===== src/rtl/clock_time_controller_if.sv =====
// ---------------------------------------------------------------------------
// clock_time_controller_if
//   Bundles the tick/button/alarm inputs and the registered time/status
//   outputs of clock_time_controller.
//   master : the side driving tick, buttons and alarm settings
//            (prescaler, debouncers, alarm registers).
//   slave  : the controller itself.
//   Inputs  : tick, mode_btn, inc_btn, alarm_on, alarm_hour_tens/units,
//             alarm_min_tens/units, alarm_pm
//   Outputs : sec/min/hour BCD digits, pm, set_hr, set_min, chime, alarm_ring
// ---------------------------------------------------------------------------
interface clock_time_controller_if;
    logic       tick;
    logic       mode_btn;
    logic       inc_btn;
    logic       alarm_on;
    logic [1:0] alarm_hour_tens;
    logic [3:0] alarm_hour_units;
    logic [3:0] alarm_min_tens;
    logic [3:0] alarm_min_units;
    logic       alarm_pm;

    logic [3:0] sec_units;
    logic [3:0] sec_tens;
    logic [3:0] min_units;
    logic [3:0] min_tens;
    logic [3:0] hour_units;
    logic [1:0] hour_tens;
    logic       pm;
    logic       set_hr;
    logic       set_min;
    logic       chime;
    logic       alarm_ring;

    modport master (
        output tick, mode_btn, inc_btn, alarm_on, alarm_hour_tens,
               alarm_hour_units, alarm_min_tens, alarm_min_units, alarm_pm,
        input  sec_units, sec_tens, min_units, min_tens, hour_units,
               hour_tens, pm, set_hr, set_min, chime, alarm_ring
    );

    modport slave (
        input  tick, mode_btn, inc_btn, alarm_on, alarm_hour_tens,
               alarm_hour_units, alarm_min_tens, alarm_min_units, alarm_pm,
        output sec_units, sec_tens, min_units, min_tens, hour_units,
               hour_tens, pm, set_hr, set_min, chime, alarm_ring
    );
endinterface


===== src/rtl/clock_time_controller.sv =====
// ---------------------------------------------------------------------------
// clock_time_controller
//   12-hour BCD timekeeper with a RUN / SET_HR / SET_MIN mode FSM.
//   Time advances on the 1 Hz tick in RUN; in the SET states inc_btn bumps
//   the selected field and ticks only feed the auto-return timeout.
//   Ports:
//     clk    : system clock, rising edge
//     reset  : asynchronous active-low reset
//     bus    : clock_time_controller_if.slave (tick, buttons, alarm inputs,
//              registered time digits and status flags)
//   Optional feature macro: ALARM_EN  (alarm compare and alarm_ring output;
//   when undefined alarm_ring is tied low and alarm inputs are ignored)
// ---------------------------------------------------------------------------
module clock_time_controller #(
    parameter int TIMEOUT_TICKS = 30,
    parameter int TO_W          = 6
) (
    input  logic                    clk,
    input  logic                    reset,
    clock_time_controller_if.slave  bus
);

    // Bit 0 drives set_hr, bit 1 drives set_min directly from the register.
    localparam logic [1:0] S_RUN = 2'b00;
    localparam logic [1:0] S_HR  = 2'b01;
    localparam logic [1:0] S_MIN = 2'b10;

    logic [3:0]      sec_u_q, sec_u_d, sec_t_q, sec_t_d;
    logic [3:0]      min_u_q, min_u_d, min_t_q, min_t_d;
    logic [3:0]      hr_u_q, hr_u_d;
    logic [1:0]      hr_t_q, hr_t_d;
    logic            pm_q, pm_d;
    logic [1:0]      state_q, state_d;
    logic [TO_W-1:0] to_q, to_d;
    logic            chime_q, chime_d;
    logic            ring_q, ring_d;

    // Field increments, computed once and shared by RUN and the SET states.
    logic       sec_wrap, min_wrap;
    logic [3:0] sec_nu, sec_nt, min_nu, min_nt;
    logic       hr_valid;
    logic [3:0] hr_nu;
    logic [1:0] hr_nt;
    logic       hr_npm;

    assign sec_wrap = (sec_u_q >= 4'd9) && (sec_t_q >= 4'd5);
    assign sec_nu   = (sec_u_q >= 4'd9) ? 4'd0 : sec_u_q + 4'd1;
    assign sec_nt   = (sec_u_q < 4'd9) ? sec_t_q :
                      (sec_t_q >= 4'd5) ? 4'd0 : sec_t_q + 4'd1;
    assign min_wrap = (min_u_q >= 4'd9) && (min_t_q >= 4'd5);
    assign min_nu   = (min_u_q >= 4'd9) ? 4'd0 : min_u_q + 4'd1;
    assign min_nt   = (min_u_q < 4'd9) ? min_t_q :
                      (min_t_q >= 4'd5) ? 4'd0 : min_t_q + 4'd1;

    assign hr_valid = ((hr_t_q == 2'd0) && (hr_u_q >= 4'd1) && (hr_u_q <= 4'd9)) ||
                      ((hr_t_q == 2'd1) && (hr_u_q <= 4'd2));

    // 12-hour step: 11->12 toggles pm, 12->01, anything illegal snaps to 12.
    always_comb begin
        hr_nt  = hr_t_q;
        hr_nu  = hr_u_q;
        hr_npm = pm_q;
        if (!hr_valid) begin
            hr_nt = 2'd1;
            hr_nu = 4'd2;
        end else if (hr_t_q == 2'd1 && hr_u_q == 4'd1) begin
            hr_nu  = 4'd2;
            hr_npm = ~pm_q;
        end else if (hr_t_q == 2'd1 && hr_u_q == 4'd2) begin
            hr_nt = 2'd0;
            hr_nu = 4'd1;
        end else if (hr_u_q == 4'd9) begin
            hr_nt = 2'd1;
            hr_nu = 4'd0;
        end else begin
            hr_nu = hr_u_q + 4'd1;
        end
    end

    logic btn_any, consume, mode_e, inc_e, timeout;

    assign btn_any = bus.mode_btn | bus.inc_btn;
`ifdef ALARM_EN
    // A button press that silences a ringing alarm does nothing else.
    assign consume = ring_q & btn_any;
`else
    assign consume = 1'b0;
    logic unused_alarm;
    assign unused_alarm = ^{bus.alarm_on, bus.alarm_hour_tens, bus.alarm_hour_units,
                            bus.alarm_min_tens, bus.alarm_min_units, bus.alarm_pm};
`endif
    assign mode_e  = bus.mode_btn & ~consume;
    assign inc_e   = bus.inc_btn & ~bus.mode_btn & ~consume;
    assign timeout = (TIMEOUT_TICKS != 0) && (to_q == TO_W'(TIMEOUT_TICKS));

    always_comb begin
        sec_u_d = sec_u_q;
        sec_t_d = sec_t_q;
        min_u_d = min_u_q;
        min_t_d = min_t_q;
        hr_u_d  = hr_u_q;
        hr_t_d  = hr_t_q;
        pm_d    = pm_q;
        state_d = state_q;
        to_d    = to_q;
        chime_d = 1'b0;
        ring_d  = 1'b0;

        case (state_q)
            S_RUN: begin
                to_d = '0;
                if (bus.tick) begin
                    sec_u_d = sec_nu;
                    sec_t_d = sec_nt;
                    if (sec_wrap) begin
                        min_u_d = min_nu;
                        min_t_d = min_nt;
                        if (min_wrap)
                            chime_d = 1'b1;
                    end
                    // An illegal hour is repaired on any tick, not just on carry.
                    if ((sec_wrap && min_wrap) || !hr_valid) begin
                        hr_u_d = hr_nu;
                        hr_t_d = hr_nt;
                        pm_d   = hr_npm;
                    end
                end
                if (mode_e)
                    state_d = S_HR;
            end
            S_HR: begin
                if (mode_e) begin
                    state_d = S_MIN;
                    to_d    = '0;
                end else if (inc_e) begin
                    hr_u_d = hr_nu;
                    hr_t_d = hr_nt;
                    pm_d   = hr_npm;
                    to_d   = '0;
                end else if (timeout) begin
                    state_d = S_RUN;
                    to_d    = '0;
                end else if (bus.tick) begin
                    to_d = to_q + 1'b1;
                end
            end
            S_MIN: begin
                if (mode_e || (!inc_e && timeout)) begin
                    state_d = S_RUN;
                    sec_u_d = 4'd0;
                    sec_t_d = 4'd0;
                    to_d    = '0;
                end else if (inc_e) begin
                    min_u_d = min_nu;
                    min_t_d = min_nt;
                    to_d    = '0;
                end else if (bus.tick) begin
                    to_d = to_q + 1'b1;
                end
            end
            default: begin
                state_d = S_RUN;
                to_d    = '0;
            end
        endcase

`ifdef ALARM_EN
        // Match is taken on the tick that lands on hh:mm:00; a button in the
        // same cycle suppresses it so the press is never silently swallowed.
        ring_d = bus.alarm_on &
                 ((state_q == S_RUN && bus.tick && !btn_any &&
                   sec_u_d == 4'd0 && sec_t_d == 4'd0 &&
                   min_u_d == bus.alarm_min_units && min_t_d == bus.alarm_min_tens &&
                   hr_u_d == bus.alarm_hour_units && hr_t_d == bus.alarm_hour_tens &&
                   pm_d == bus.alarm_pm) ||
                  (ring_q && !btn_any));
`endif
    end

    always_ff @(posedge clk or negedge reset) begin
        if (!reset) begin
            sec_u_q <= 4'd0;
            sec_t_q <= 4'd0;
            min_u_q <= 4'd0;
            min_t_q <= 4'd0;
            hr_u_q  <= 4'd2;
            hr_t_q  <= 2'd1;
            pm_q    <= 1'b0;
            state_q <= S_RUN;
            to_q    <= '0;
            chime_q <= 1'b0;
            ring_q  <= 1'b0;
        end else begin
            sec_u_q <= sec_u_d;
            sec_t_q <= sec_t_d;
            min_u_q <= min_u_d;
            min_t_q <= min_t_d;
            hr_u_q  <= hr_u_d;
            hr_t_q  <= hr_t_d;
            pm_q    <= pm_d;
            state_q <= state_d;
            to_q    <= to_d;
            chime_q <= chime_d;
            ring_q  <= ring_d;
        end
    end

    assign bus.sec_units  = sec_u_q;
    assign bus.sec_tens   = sec_t_q;
    assign bus.min_units  = min_u_q;
    assign bus.min_tens   = min_t_q;
    assign bus.hour_units = hr_u_q;
    assign bus.hour_tens  = hr_t_q;
    assign bus.pm         = pm_q;
    assign bus.set_hr     = state_q[0];
    assign bus.set_min    = state_q[1];
    assign bus.chime      = chime_q;
    assign bus.alarm_ring = ring_q;

endmodule


===== src/flat_wrapper.sv =====
// flat-port wrapper written by rule: the top's interface ports become plain ports
module clock_time_controller_flat 
#(
    parameter int TIMEOUT_TICKS = 30,
    parameter int TO_W          = 6
)
  (clk, reset, bus_tick, bus_mode_btn, bus_inc_btn, bus_alarm_on, bus_alarm_hour_tens, bus_alarm_hour_units, bus_alarm_min_tens, bus_alarm_min_units, bus_alarm_pm, bus_sec_units, bus_sec_tens, bus_min_units, bus_min_tens, bus_hour_units, bus_hour_tens, bus_pm, bus_set_hr, bus_set_min, bus_chime, bus_alarm_ring);
  clock_time_controller_if bus_i ();
  input  logic clk;
  input  logic reset;
  input wire logic [$bits(bus_i.tick)-1:0] bus_tick;
  input wire logic [$bits(bus_i.mode_btn)-1:0] bus_mode_btn;
  input wire logic [$bits(bus_i.inc_btn)-1:0] bus_inc_btn;
  input wire logic [$bits(bus_i.alarm_on)-1:0] bus_alarm_on;
  input wire logic [$bits(bus_i.alarm_hour_tens)-1:0] bus_alarm_hour_tens;
  input wire logic [$bits(bus_i.alarm_hour_units)-1:0] bus_alarm_hour_units;
  input wire logic [$bits(bus_i.alarm_min_tens)-1:0] bus_alarm_min_tens;
  input wire logic [$bits(bus_i.alarm_min_units)-1:0] bus_alarm_min_units;
  input wire logic [$bits(bus_i.alarm_pm)-1:0] bus_alarm_pm;
  output wire logic [$bits(bus_i.sec_units)-1:0] bus_sec_units;
  output wire logic [$bits(bus_i.sec_tens)-1:0] bus_sec_tens;
  output wire logic [$bits(bus_i.min_units)-1:0] bus_min_units;
  output wire logic [$bits(bus_i.min_tens)-1:0] bus_min_tens;
  output wire logic [$bits(bus_i.hour_units)-1:0] bus_hour_units;
  output wire logic [$bits(bus_i.hour_tens)-1:0] bus_hour_tens;
  output wire logic [$bits(bus_i.pm)-1:0] bus_pm;
  output wire logic [$bits(bus_i.set_hr)-1:0] bus_set_hr;
  output wire logic [$bits(bus_i.set_min)-1:0] bus_set_min;
  output wire logic [$bits(bus_i.chime)-1:0] bus_chime;
  output wire logic [$bits(bus_i.alarm_ring)-1:0] bus_alarm_ring;
  assign bus_i.tick = bus_tick;
  assign bus_i.mode_btn = bus_mode_btn;
  assign bus_i.inc_btn = bus_inc_btn;
  assign bus_i.alarm_on = bus_alarm_on;
  assign bus_i.alarm_hour_tens = bus_alarm_hour_tens;
  assign bus_i.alarm_hour_units = bus_alarm_hour_units;
  assign bus_i.alarm_min_tens = bus_alarm_min_tens;
  assign bus_i.alarm_min_units = bus_alarm_min_units;
  assign bus_i.alarm_pm = bus_alarm_pm;
  assign bus_sec_units = bus_i.sec_units;
  assign bus_sec_tens = bus_i.sec_tens;
  assign bus_min_units = bus_i.min_units;
  assign bus_min_tens = bus_i.min_tens;
  assign bus_hour_units = bus_i.hour_units;
  assign bus_hour_tens = bus_i.hour_tens;
  assign bus_pm = bus_i.pm;
  assign bus_set_hr = bus_i.set_hr;
  assign bus_set_min = bus_i.set_min;
  assign bus_chime = bus_i.chime;
  assign bus_alarm_ring = bus_i.alarm_ring;
  clock_time_controller #(.TIMEOUT_TICKS(TIMEOUT_TICKS), .TO_W(TO_W)) u_core (.clk(clk), .reset(reset), .bus(bus_i));
endmodule

===== config.mk =====
export PLATFORM = asap7
export DESIGN_NAME = clock_time_controller_flat
export DESIGN_NICKNAME = d
export VERILOG_FILES = /design/src/rtl/clock_time_controller_if.sv /design/src/rtl/clock_time_controller.sv /design/src/flat_wrapper.sv
export SDC_FILE = /design/constraint.sdc
export NUM_CORES = 1
export LEC_CHECK = 0
export BUFFER_PORTS_ARGS = -buffer_cell BUFx2_ASAP7_75t_R
export CAP_MARGIN = 20
export CORE_ASPECT_RATIO = 0.6
export CORE_UTILIZATION = 53
export CORNER = BC
export DETAILED_ROUTE_END_ITERATION = 12
export GPL_ROUTABILITY_DRIVEN = 0
export PLACE_DENSITY_LB_ADDON = 0.08
export SLEW_MARGIN = 20
export SYNTH_ARGS = -nofsm -noshare
export SYNTH_HDL_FRONTEND = slang
export SYNTH_SLANG_ARGS = --single-unit

===== constraint.sdc =====
# times in ps, capacitances in fF
create_clock -name clk -period 520 [get_ports clk]
set_input_delay 104 -clock clk [delete_from_list [all_inputs] [get_ports clk]]
set_output_delay 104 -clock clk [all_outputs]
set_load 1 [all_outputs]

# Word level (Yosys, flattened, before mapping)
# Index checks and enable logic that the tools add are counted.
totals:
  register_bits: 32
  input_bits: 21
  out_inout_bits: 27
  wordCells: 133
op_classes:
  n_addsub: 6
  magnitude_cmp: 9
  eq_ne: 19
  n_mux: 63
  bitwise_logic: 3
  n_reduce_logical: 23
op_table:
  columns: ["op", "n"]
  rows:
  - ["2-to-1 mux 4 bit", 25]
  - ["case mux 4 bit (2 select lines)", 5]
  - ["2-to-1 mux 6 bit", 6]
  - ["2-to-1 mux 2 bit", 13]
  - ["adder 4 x 1 -> 4 bit (second input constant)", 5]
  - ["case mux 6 bit (2 select lines)", 1]
  - ["2-to-1 mux 1 bit", 10]
  - ["inequality test 2 x 1 -> 1 bit (second input constant)", 5]
  - ["inequality test 2 bit (second input constant)", 5]
  - ["AND reduction 5 bit", 2]
  - ["logical AND 1 bit", 9]
  - [">= comparator 4 x 3 -> 1 bit (second input constant)", 2]
  - [">= comparator 4 bit (second input constant)", 2]
  - ["less-than comparator 4 bit (second input constant)", 2]
  - ["AND reduction 4 bit", 2]
  - ["adder 6 x 1 -> 6 bit (second input constant)", 1]
  - ["== test 6 x 5 -> 1 bit (second input constant)", 1]
  - ["case mux 2 bit (3 select lines)", 1]
  - ["== test 2 x 1 -> 1 bit (second input constant)", 2]
  - ["== test 4 x 1 -> 1 bit (second input constant)", 1]
  - ["== test 4 x 2 -> 1 bit (second input constant)", 1]
  - ["== test 4 bit (second input constant)", 1]
  - [">= comparator 4 x 1 -> 1 bit (second input constant)", 1]
  - ["<= comparator 4 x 2 -> 1 bit (second input constant)", 1]
  - ["other kinds (13)", 19]

# Logic depth before layout (Yosys ltp)
# Gate-level depths: netlist of the first run.
logic_depth:
  word_depth: 9
  mapped_depth: 6
  ltp_nobuf: 5

# Worst setup path before layout of the first run
# No wires, ideal clock.
synth_path:
  path_kind: "input to register"
  startpoint: "input port bus_tick"
  endpoint: "register u_core.min_t_q[2] (netlist: u_core.bus.min_tens[2])"
  setup_ps: 15.7
  arrival_ps: 211.5
  required_ps: 504.3
  slack_ps: 292.8
  stages: 5
  path_cell_list: "NAND3x1 -> OR3x1 -> AO21x1 -> OR3x1 -> OAI22x1"
synth_via:
  elab_chain_cells: 2
synth_lines:
  columns: ["item", "line", "text"]
  rows:
  - ["start, declared", "flat_wrapper.sv:11", "input wire logic [$bits(bus_i.tick)-1:0] bus_tick;"]
  - ["inequality test 2 bit (no line)", null, null]
  - ["AND reduction 5 bit (no line)", null, null]
  - ["end signal, assigned", "clock_time_controller.sv:197", "min_t_q <= min_t_d;"]
  - ["end, declared", "clock_time_controller.sv:29", "logic [3:0] min_u_q, min_u_d, min_t_q, min_t_d;"]
# Every way passes these cells.
# A chain may end at the register's enable or synchronous reset.

# Worst setup path after layout of the first run
layout_path:
  startpoint: "register u_core.hr_u_q[0] (netlist: u_core.bus.hour_units[0])"
  endpoint: "output port bus_hour_units[0]"
layout_lines:
  columns: ["item", "line", "text"]
  rows:
  - ["start, declared", "clock_time_controller.sv:30", "logic [3:0] hr_u_q, hr_u_d;"]
  - ["start signal, assigned", "clock_time_controller.sv:198", "hr_u_q <= hr_u_d;"]
  - ["end, declared", "flat_wrapper.sv:24", "output wire logic [$bits(bus_i.hour_units)-1:0] bus_hour_units;"]
# No word-level cell between the ends.

==> run metrics, run 1 <==
status finished clean; max incr delay on CP 71 ps; post-CTS sizing 0; # diodes 0; Setup CP Type flip-flop to primary output; highest-delay cell along the critical path DFFASRHQNx1; final setup fails 0; Critical Path Stages 2; DIE HEIGHT roughly 7.5 um; Main synth FF type DFFASRHQNx1; # port buffers 27; Worst Setup SP u_core.bus.hour_units[0]; CTS tree done; Remaining DRCs 0; first-pass GRT wire length 756 um; CTS root buf BUFx2; Top Family by Delay on Critical Path flip-flops; type of origin of the critical path flip-flop; clk slew on worst S/H paths roughly 19 ps; die area 83.33 sq um; end point of the critical path bus_hour_units[0]; clk_skew 2.476 ps; Cell Chain, Critical Path INVx1 > BUFx2; Cell variety after synth 39; cts bufs inserted 5; Pre-Repair DR Iteration Count 3; die span in x 11.14 um; Detailed Place HPWL approximately 350 um; drt total wl between 400 and 500 um; Hold Crit Class flip-flop to flip-flop; I/O pin cnt 48; maximum fanout along the worst path 12; share of cells above drive strength 1 between 20 and 30%; setup bufs post-CTS 0; Clk Latency, worst-skew pair 36 ps; period utilization approximately half; Fillers 284; WL/cell around 1.6 um; placed inst area approximately 30 sq um; PD cells ~16000 nW/um^2; wire length on M3 between 150 and 200 um; CTS Sinks 29; CP endpoint kind primary output; Vias ~2000; max-slew violation count 0; Syn Inst Count between 150 and 200; H-tree depth 2; Max Used Layer M5; Pwr Total approximately 480 uW; Max Clock Freq between 3000 and 4000 MHz; Worst Tran Pin Value 93.82 ps; Vias/cell roughly 6.8; Max clock buf depth 2; number of global-route vias before repair around 1600; worst rel slew slack a little over two thirds; flops & latches, synth 29; top-area cell type share of the netlist area just over 40%; Critical Path AT between 100 and 150 ps; Antenna Violating Nets Remaining 0; Initial Util 54.20%; Core ar. 48.99 sq um; Area contributors post-synth DFFASRHQNx1 41%, AO21x1 5.6%, AND3x1 4.9%; Tmin final 253.7 ps; syn_area_per_cell ~0.14 sq um; Critical Path RT between 400 and 500 ps; Max-Cap Viols 0; RSZ-0062 raised after global routing no; P&R area growth vs syn 15.32%; RR Endpoint u_core.bus.min_tens[2]; Post-Synthesis Cell Area around 27 sq um; M4 wire length 52 um; Setup TNS 0 ps; gr usage total roughly 7.0%; FF-to-FF setup slack around 300 ps; Post-synth ARST share 100.0%; Bufs and invs on worst path 2; Worst R2R Path Depth 5; post-synthesis sequential area ratio 41.41%; P_leak between 0.01 and 0.015 uW; R2R Path Start u_core.state_q[0]; DRT M2 WL 207 um; Yosys Warn Count 1; Remaining Overflow, GRT 0; largest net degree at the start of global routing 30; Fin. Hold Viols 0; Synth area leader DFFASRHQNx1; first-iteration detailed-routing DRC count about 50; final instance area a little over 30 sq um; Final #Nets ~270; Max IR drop VDD between 0.004 and 0.005 V; # hold bufs at CTS 0; row count 20
==> cell type report <==
class | count | area, sq um | area share, %
tie | 33 | 1.443 | 4.714
tap | 40 | 1.166 | 3.810
clock buffer | 7 | 0.6124 | 2.000
timing repair buffer | 27 | 1.968 | 6.429
inverter | 27 | 1.210 | 3.952
sequential | 29 | 10.99 | 35.90
multi-input combinational | 127 | 13.22 | 43.19
==> flip-flops by register name, summed over array words and instances, names as in the netlist <==
signal,count
u_core.bus.pm,1
u_core.bus.hour_tens,1
u_core.bus.min_units,4
u_core.state_q,2
u_core.bus.sec_units,4
u_core.to_q,6
u_core.bus.sec_tens,3
u_core.bus.chime,1
u_core.bus.hour_units,4
u_core.bus.min_tens,3
==> layer usage <==
layer,up-vias,GRT usage (%)
M1,751,-
M2,1069,18.41
M3,113,10.75
M4,25,3.552
M5,0,2.178
M6,0,0
M7,-,0
==> synth_stat cells, types with 3 or more instances <==
library cell  count
OR2x2             5
AND4x1            4
AOI21x1           3
OA211x2           3
DFFASRHQNx1      29
INVx1            25
OA21x2            8
NOR2x1            7
OR4x1             6
BUFx3             3
XOR2x2            3
AO32x1            4
NAND2x1           6
OAI21x1           3
OR3x1            11
AO21x1           17
AND2x2           12
BUFx2             5
AND3x1           15
==> worst min-delay path by stage <==
stage                  startpoint       endpoint  slack, ps  depth (start not counted)
finish              u_core.bus.pm  u_core.bus.pm         43                          2
CTS                 u_core.bus.pm  u_core.bus.pm         43                          2
floorplan           u_core.bus.pm  u_core.bus.pm         42                          2
global route        u_core.bus.pm  u_core.bus.pm         46                          2
detailed placement  u_core.bus.pm  u_core.bus.pm         43                          2
global placement    u_core.bus.pm  u_core.bus.pm         42                          2
==> cells by family after synthesis <==
group,synth area share [%]
other cells,0.3295
simple gates,26.74
flops,41.41
xor+xnor,3.075
buf+inv,8.457
fa+ha+maj,0.4942
compound gates,19.49
==> cell usage in the layout (no fill, tap or decap) <==
cell          n
AND2x2       12
AND3x1       15
AND4x1        4
AND4x2        2
AND5x1        2
AO21x1       17
AO22x1        1
AO22x2        1
AO31x2        1
AO32x1        4
AOI211x1      1
AOI21x1       3
AOI22x1       2
BUFx2        33
BUFx8         1
DFFASRHQNx1  29
INVx1        25
INVx2         2
MAJx2         1
NAND2x1       6
NAND3x1       2
NOR2x1        7
NOR3x1        1
OA211x2       3
OA21x2        8
OA221x2       1
OAI21x1       3
OAI22x1       1
OR2x2         5
OR3x1        11
OR4x1         6
OR5x1         2
TIEHIx1      29
TIELOx1       4
XNOR2x1       1
XNOR2x2       1
XOR2x2        3
==> power by group <==
part / switching, uW / internal (uW) / leakage [uW]
logic: 117 / 135 / 0.0109
clock network: 27.3 / 23.9 / 0.000413
registers: 60.1 / 115 / 0.00319
total: 204 / 273 / 0.0145
==> through the flow <==
| stage | hold WS (ps) | util [%] | setup slack, ps | instances |
|---|---|---|---|---|
| CTS | 42.81 | 62.50 | 266.8 | 290 |
| floorplan | 42.35 | - | 292.8 | 227 |
| finish | 42.76 | 62.50 | 266.3 | 290 |
| detailed placement | 42.70 | 61.25 | 261.0 | 283 |
| global route | 46.06 | 62.50 | 260.3 | 290 |
| global placement | 41.72 | 61.25 | 259.8 | 283 |
==> tightest hold or removal path, cell delays in order (launching register included) <==
cell and delay, ps:
DFFASRHQNx1 40, INVx1 9, XNOR2x1 7
No activity file was read; power rests on OpenSTA's default activity.
==> inputs of run 2 (changes only) <==
--- a/config.mk
+++ b/config.mk
@@ -8,7 +8,7 @@
 export BUFFER_PORTS_ARGS = -buffer_cell BUFx2_ASAP7_75t_R
 export CAP_MARGIN = 20
 export CORE_ASPECT_RATIO = 0.6
-export CORE_UTILIZATION = 53
+export CORE_UTILIZATION = 49
 export CORNER = BC
 export DETAILED_ROUTE_END_ITERATION = 12
 export GPL_ROUTABILITY_DRIVEN = 0
==> constraint.sdc (replaced) <==
# times in ps, capacitances in fF
create_clock -name clk -period 220 [get_ports clk]
set_input_delay 44 -clock clk [delete_from_list [all_inputs] [get_ports clk]]
set_output_delay 44 -clock clk [all_outputs]
set_load 1 [all_outputs]
==> run 2 against run 1 <==
  * Non-clock buffer count increased by 15
  * Wire length is 5.4% higher
  * Cell area up 5.6%
  * Clock power increased to 3.3 times the previous value
  * Global-route usage is essentially flat
  * Sequential share of layout area down 1.9 points
  * Power rose to 2.6 times the previous value
  * Flip-flop and latch count unchanged
  * Critical path depth grew 1
  * Worst setup slack got worse by 250 ps
==> run metrics, run 2 (synthesis gave the netlist of run 1 again) <==
max-slew violation count 0; type of origin of the critical path flip-flop; M2 GRT Util a little under a fifth; cts bufs inserted 5; commonest non-fill, non-tap cell in the layout BUFx2; Max clock buf depth 2; Detailed Place HPWL 394.8 um; Tmin final just over 200 ps; Vias 1998; M4 wire length ~57 um; Antenna Violating Nets Remaining 0; status finished clean; RR Endpoint u_core.bus.min_units[3]; Fin. Hold Viols 0; # diodes 0; # hold bufs at CTS 0; FF-to-FF setup slack around 19 ps; die span in x about 12 um; Setup CP Type flip-flop to primary output; drt total wl 490 um; Cell Chain, Critical Path BUFx3 > INVx1 > BUFx2; Clk Latency, worst-skew pair 36 ps; WL/cell 1.601 um; Final #Nets between 200 and 300; share of cells above drive strength 1 around 34%; clk slew on worst S/H paths approximately 21 ps; # port buffers 27; Critical Path RT roughly 180 ps; RSZ-0062 raised after global routing no; Max Clock Freq between 4000 and 5000 MHz; row count 20; CP endpoint kind primary output; CTS Sinks 29; I/O pin cnt 48; Pre-Repair DR Iteration Count 2; H-tree depth 2; Vias/cell between 6 and 7; Most flops, register u_core.to_q; DRT M2 WL approximately 220 um; most frequent cells in the layout 32 x BUFx2, 29 x DFFASRHQNx1, 29 x TIEHIx1; post-CTS sizing 0; die area slightly below 90 sq um; CTS root buf BUFx2; gr usage total 6.986%; storage element area 10.99 sq um; Hold Crit Class primary input to asynchronous set/reset pin; DIE HEIGHT between 7 and 8 um; Worst Tran Pin Value ~95 ps; R2R Path Start u_core.state_q[1]; wire length on M3 roughly 200 um; Pwr Total 1252 uW; GR Util M3 between 10% and 20%; P&R area growth vs syn 21.75%; Initial Util 52.03%; highest-delay cell along the critical path DFFASRHQNx1; maximum fanout along the worst path 7; Remaining Overflow, GRT 0; Fillers 320; period utilization between 90% and 100%; Remaining DRCs 0; Worst R2R Path Depth 5; number of global-route vias before repair around 1700; Multi-input gate area ~13 sq um; M4 Use GR 2.828%; CTS tree done; first-pass GRT wire length 805 um; Setup TNS 0 ps; clk_skew ~3.2 ps; worst rel slew slack slightly above 70%; gr busiest metal M2; setup bufs post-CTS 0; first-iteration detailed-routing DRC count 86; max incr delay on CP between 60 and 70 ps; largest net degree at the start of global routing 30; Core ar. slightly above 50 sq um; P_leak 0.01633 uW; PD cells 38730 nW/um^2; Max-Cap Viols 0; Max IR drop VDD 0.01259 V; final setup fails 0; Critical Path AT 159 ps; max reg flops 6
-- run 2: cell types whose count changed in the layout (fill, tap and decap cells not counted) --
| cell | before | now |
|---|---|---|
| BUFx2 | 33 | 32 |
| BUFx3 | 0 | 14 |
| BUFx6f | 0 | 1 |
| BUFx8 | 1 | 2 |
| BUFx12 | 0 | 1 |
-- run 2: worst max-delay path by stage --
stage,endpoint,slack [ps],cells after the start,start
final,bus_hour_units[1],17,3,u_core.bus.hour_units[1]
after global routing,u_core.bus.min_tens[0],14,5,u_core.state_q[1]
after global placement,u_core.bus.min_tens[0],22,5,u_core.state_q[1]
after floorplan,u_core.bus.hour_tens[0],30,5,u_core.bus.min_tens[0]
after detailed placement,u_core.bus.min_tens[0],22,5,u_core.state_q[1]
after CTS,bus_hour_units[1],20,3,u_core.bus.hour_units[1]
-- run 2: power breakdown --
group	switching [uW]	internal [uW]
clock network	68.1	102
logic	352	375
registers	85.5	270
-- run 2: worst max-delay path, delay by kind of cell, from the launching register on --
| family | cells | cell delay [ps] |
|---|---|---|
| buffers and inverters | 3 | 55 |
| DFF | 1 | 65 |
-- run 2: through the flow --
stage          std cells  utilization (%)  area [sq um]  setup slack, ps  hold WS, ps
2_1_floorplan        227                -         27.91            30.43        18.21
5_1_grt              306            63.34         32.32            13.68        21.40
6_report             306            63.34         32.32            17.49        20.08
3_5_place_dp         298            61.49         31.38            22.30        42.33
4_1_cts              306            63.34         32.32            19.51        21.31
3_3_place_gp         298            61.49         31.38            21.81        41.87
-- run 2: area by class of cell --
class | count | share of cell area, %
Timing Repair Buffer | 42 | 10.33
Tie cell | 33 | 4.465
Clock buffer | 8 | 2.932
Sequential cell | 29 | 34.01
Multi-Input combinational cell | 127 | 40.91
Tap cell | 40 | 3.608
Inverter | 27 | 3.744
-- run 2: routing by layer --
| metal | vias to the layer above | part of all wire, % |
|---|---|---|
| M7 | - | 0 |
| M6 | 0 | 0 |
| M5 | 0 | 2.9 |
| M4 | 22 | 12 |
| M3 | 138 | 40 |
| M2 | 1056 | 45 |
| M1 | 782 | - |
==> inputs of run 3 (changes only) <==
--- a/config.mk
+++ b/config.mk
@@ -5,10 +5,11 @@
 export SDC_FILE = /design/constraint.sdc
 export NUM_CORES = 1
 export LEC_CHECK = 0
+export ABC_AREA = 1
 export BUFFER_PORTS_ARGS = -buffer_cell BUFx2_ASAP7_75t_R
 export CAP_MARGIN = 20
 export CORE_ASPECT_RATIO = 0.6
-export CORE_UTILIZATION = 49
+export CORE_UTILIZATION = 50
 export CORNER = BC
 export DETAILED_ROUTE_END_ITERATION = 12
 export GPL_ROUTABILITY_DRIVEN = 0
==> run 3 against run 2 <==
  * Die area rose by 7.8%
  * Flip-flop and latch count did not move
  * First-iteration DRC count fell by 74%
  * Worst setup slack improved by 1.9 ps
  * Sequential power barely moved
  * Final cell count rose by 10%
  * Combinational power rose by 16%
  * Power rose by 9.6%
==> run metrics, run 3 <==
post-synthesis sequential area ratio 36.89%; commonest cells in the netlist 33 x NAND2x1, 31 x INVx1, 29 x DFFASRHQNx1; Critical Path AT approximately 220 ps; Initial Util 52.90%; switching power total between 600 and 700 uW; P_int just over 700 uW; max-slew violation count 0; Worst Setup SP u_core.bus.hour_units[2]; clk_skew roughly 3.1 ps; DIE HEIGHT ~8 um; P_leak around 0.018 uW; RSZ-0062 raised after global routing no; share of cells above drive strength 1 a little under a third; most frequent cells in the layout 33 x NAND2x1, 32 x BUFx2, 31 x INVx1; Vias/cell roughly 6; # hold bufs at CTS 0; Core ar. 56.34 sq um; top-area cell type share of the netlist area around 37%; cts bufs inserted 5; final setup fails 0; Fin. Hold Viols 0; Post-Synthesis Cell Area a little under 30 sq um; Max IR drop VDD approximately 0.015 V; clock share of power 12.7%; # port buffers 27; Synth area leader DFFASRHQNx1; CTS Sinks 29; M4 wire length about 40 um; Vias just over 2000; post-CTS sizing 0; largest net degree at the start of global routing 17; Main synth FF type DFFASRHQNx1; Hold Crit Class primary input to asynchronous set/reset pin; Remaining Overflow, GRT 0; # placed instances 330; Pre-Repair DR Iteration Count 3; max reg flops 6; Area contributors post-synth DFFASRHQNx1 37%, NAND2x1 9.7%, NOR2x1 7.0%; gr usage total 6.747%; number of global-route vias before repair about 1900; Worst R2R Path Depth 7; clk slew on worst S/H paths 22 ps; P&R area growth vs syn 17.37%; final instance area around 35 sq um; Yosys Warn Count 1; switch share about 48%; commonest non-fill, non-tap cell in the layout NAND2x1; flops & latches, synth 29; PD cells 39220 nW/um^2; CTS tree done; Antenna Violating Nets Remaining 0; Worst Tran Pin Value 66.93 ps; row count 21; Tmin final about 200 ps; die area about 95 sq um; logic gate share of total power 61.2%; most frequent cell after synthesis NAND2x1; worst rel slew slack 79.08%; H-tree depth 2; Clk Latency, worst-skew pair approximately 37 ps; fin cells 338; type of origin of the critical path flip-flop; WL/cell roughly 1.5 um; die span in x roughly 12 um; first-pass GRT wire length around 840 um; status finished clean; Cell variety after synth 29; Max Clock Freq 4986 MHz; # diodes 0; Critical Path RT about 240 ps; sequential share of power a little over a quarter; maximum fanout along the worst path 8; wire length on M3 210 um; Max clock buf depth 2; first-iteration detailed-routing DRC count 22; placed inst area 34.03 sq um; I/O pin cnt 48; Post-synth ARST share between 90% and 100%; Remaining DRCs 0; R2R Path Start u_core.bus.hour_units[2]; Setup CP Type flip-flop to flip-flop; syn_area_per_cell ~0.13 sq um; CTS root buf BUFx2; setup bufs post-CTS 0; Detailed Place HPWL 397.5 um; period utilization between 90 and 100%; Max-Cap Viols 0; CP endpoint kind flip-flop; Syn Inst Count ~230; Most flops, register u_core.to_q; DRT M2 WL ~230 um; drt total wl about 500 um; Setup TNS 0 ps; Final #Nets ~320
-- run 3: cell count changes after synthesis, moves of 5 or more --
cell	previous run	this run
INVx1	25	31
NOR2x2	0	6
OAI21x1	3	16
OR3x1	11	1
NAND2x2	0	8
AO21x1	17	10
AOI21x1	3	10
OR2x2	5	0
INVx2	2	8
OR4x1	6	1
AND3x1	15	6
NAND2x1	6	33
NOR2x1	7	24
-- run 3: power by group through the flow --
stage / clock network, uW / logic, uW / registers, uW
2_1_floorplan: 0 / 725 / 349
3_3_place_gp: 0 / 838 / 364
3_5_place_dp: 0 / 841 / 364
4_1_cts: 175 / 844 / 359
5_1_grt: 182 / 880 / 365
6_report: 174 / 840 / 359
-- run 3: cell type report --
class / instances / area, sq um
multi-input combinational: 150 / 15.75
timing repair buffer: 31 / 2.318
clock buffer: 8 / 0.9477
sequential: 29 / 10.99
inverter: 45 / 2.304
tap: 42 / 1.225
fill: 346 / 21.36
tie: 33 / 1.443
-- run 3: final timing paths --
| check | to | slack, ps |
|---|---|---|
| max in group asynchronous | u_core.to_q[1] | 161 |
| min in group clk | u_core.state_q[1] | 23 |
| worst min register to register | u_core.bus.min_units[3] | 47 |
| worst max register to register | u_core.bus.hour_units[1] | 19 |
| worst max-delay path | u_core.bus.hour_units[1] | 19 |
| worst min-delay path | u_core.bus.sec_tens[0] | 10 |
-- run 3: cells by family (layout without fill, tap and decap cells) --
kind of cell	count (synthesis)	after routing	synth area share, %
buffers and inverters	52	84	9.980
AO/OA/AOI/OAI	47	47	17.32
other	2	33	0.2935
AND/OR/NAND/NOR	98	98	32.83
flip-flops	29	29	36.89
XOR/XNOR	5	5	2.691
-- run 3: worst max-delay path: stages, from the launching register on --
cell,delay [ps]
DFFASRHQNx1,65
NAND2x2,23
NOR2x2,15
NAND2x2,13
AOI21x1,10
AOI21x1,33
OAI21x1,17
NAND2x1,10
-- run 3: through the flow --
step	util, %	setup slack [ps]	hold slack, ps	total power (uW)
2_1_floorplan	-	35.56	18.21	1075
4_1_cts	62.09	20.61	11.05	1378
5_1_grt	62.09	10.93	9.970	1427
3_5_place_dp	60.40	23.70	46.53	1206
6_report	62.09	19.43	10.39	1372
3_3_place_gp	60.40	24.64	46.75	1202
-- run 3: routing by layer --
| metal | vias up | global-route usage [%] | share of wire (%) |
|---|---|---|---|
| M7 | - | 0 | 0 |
| M6 | 0 | 0 | 0 |
| M5 | 0 | 1.557 | 2.4 |
| M4 | 21 | 2.627 | 8.0 |
| M3 | 94 | 11.39 | 42 |
| M2 | 1115 | 18.02 | 47 |
| M1 | 806 | - | - |
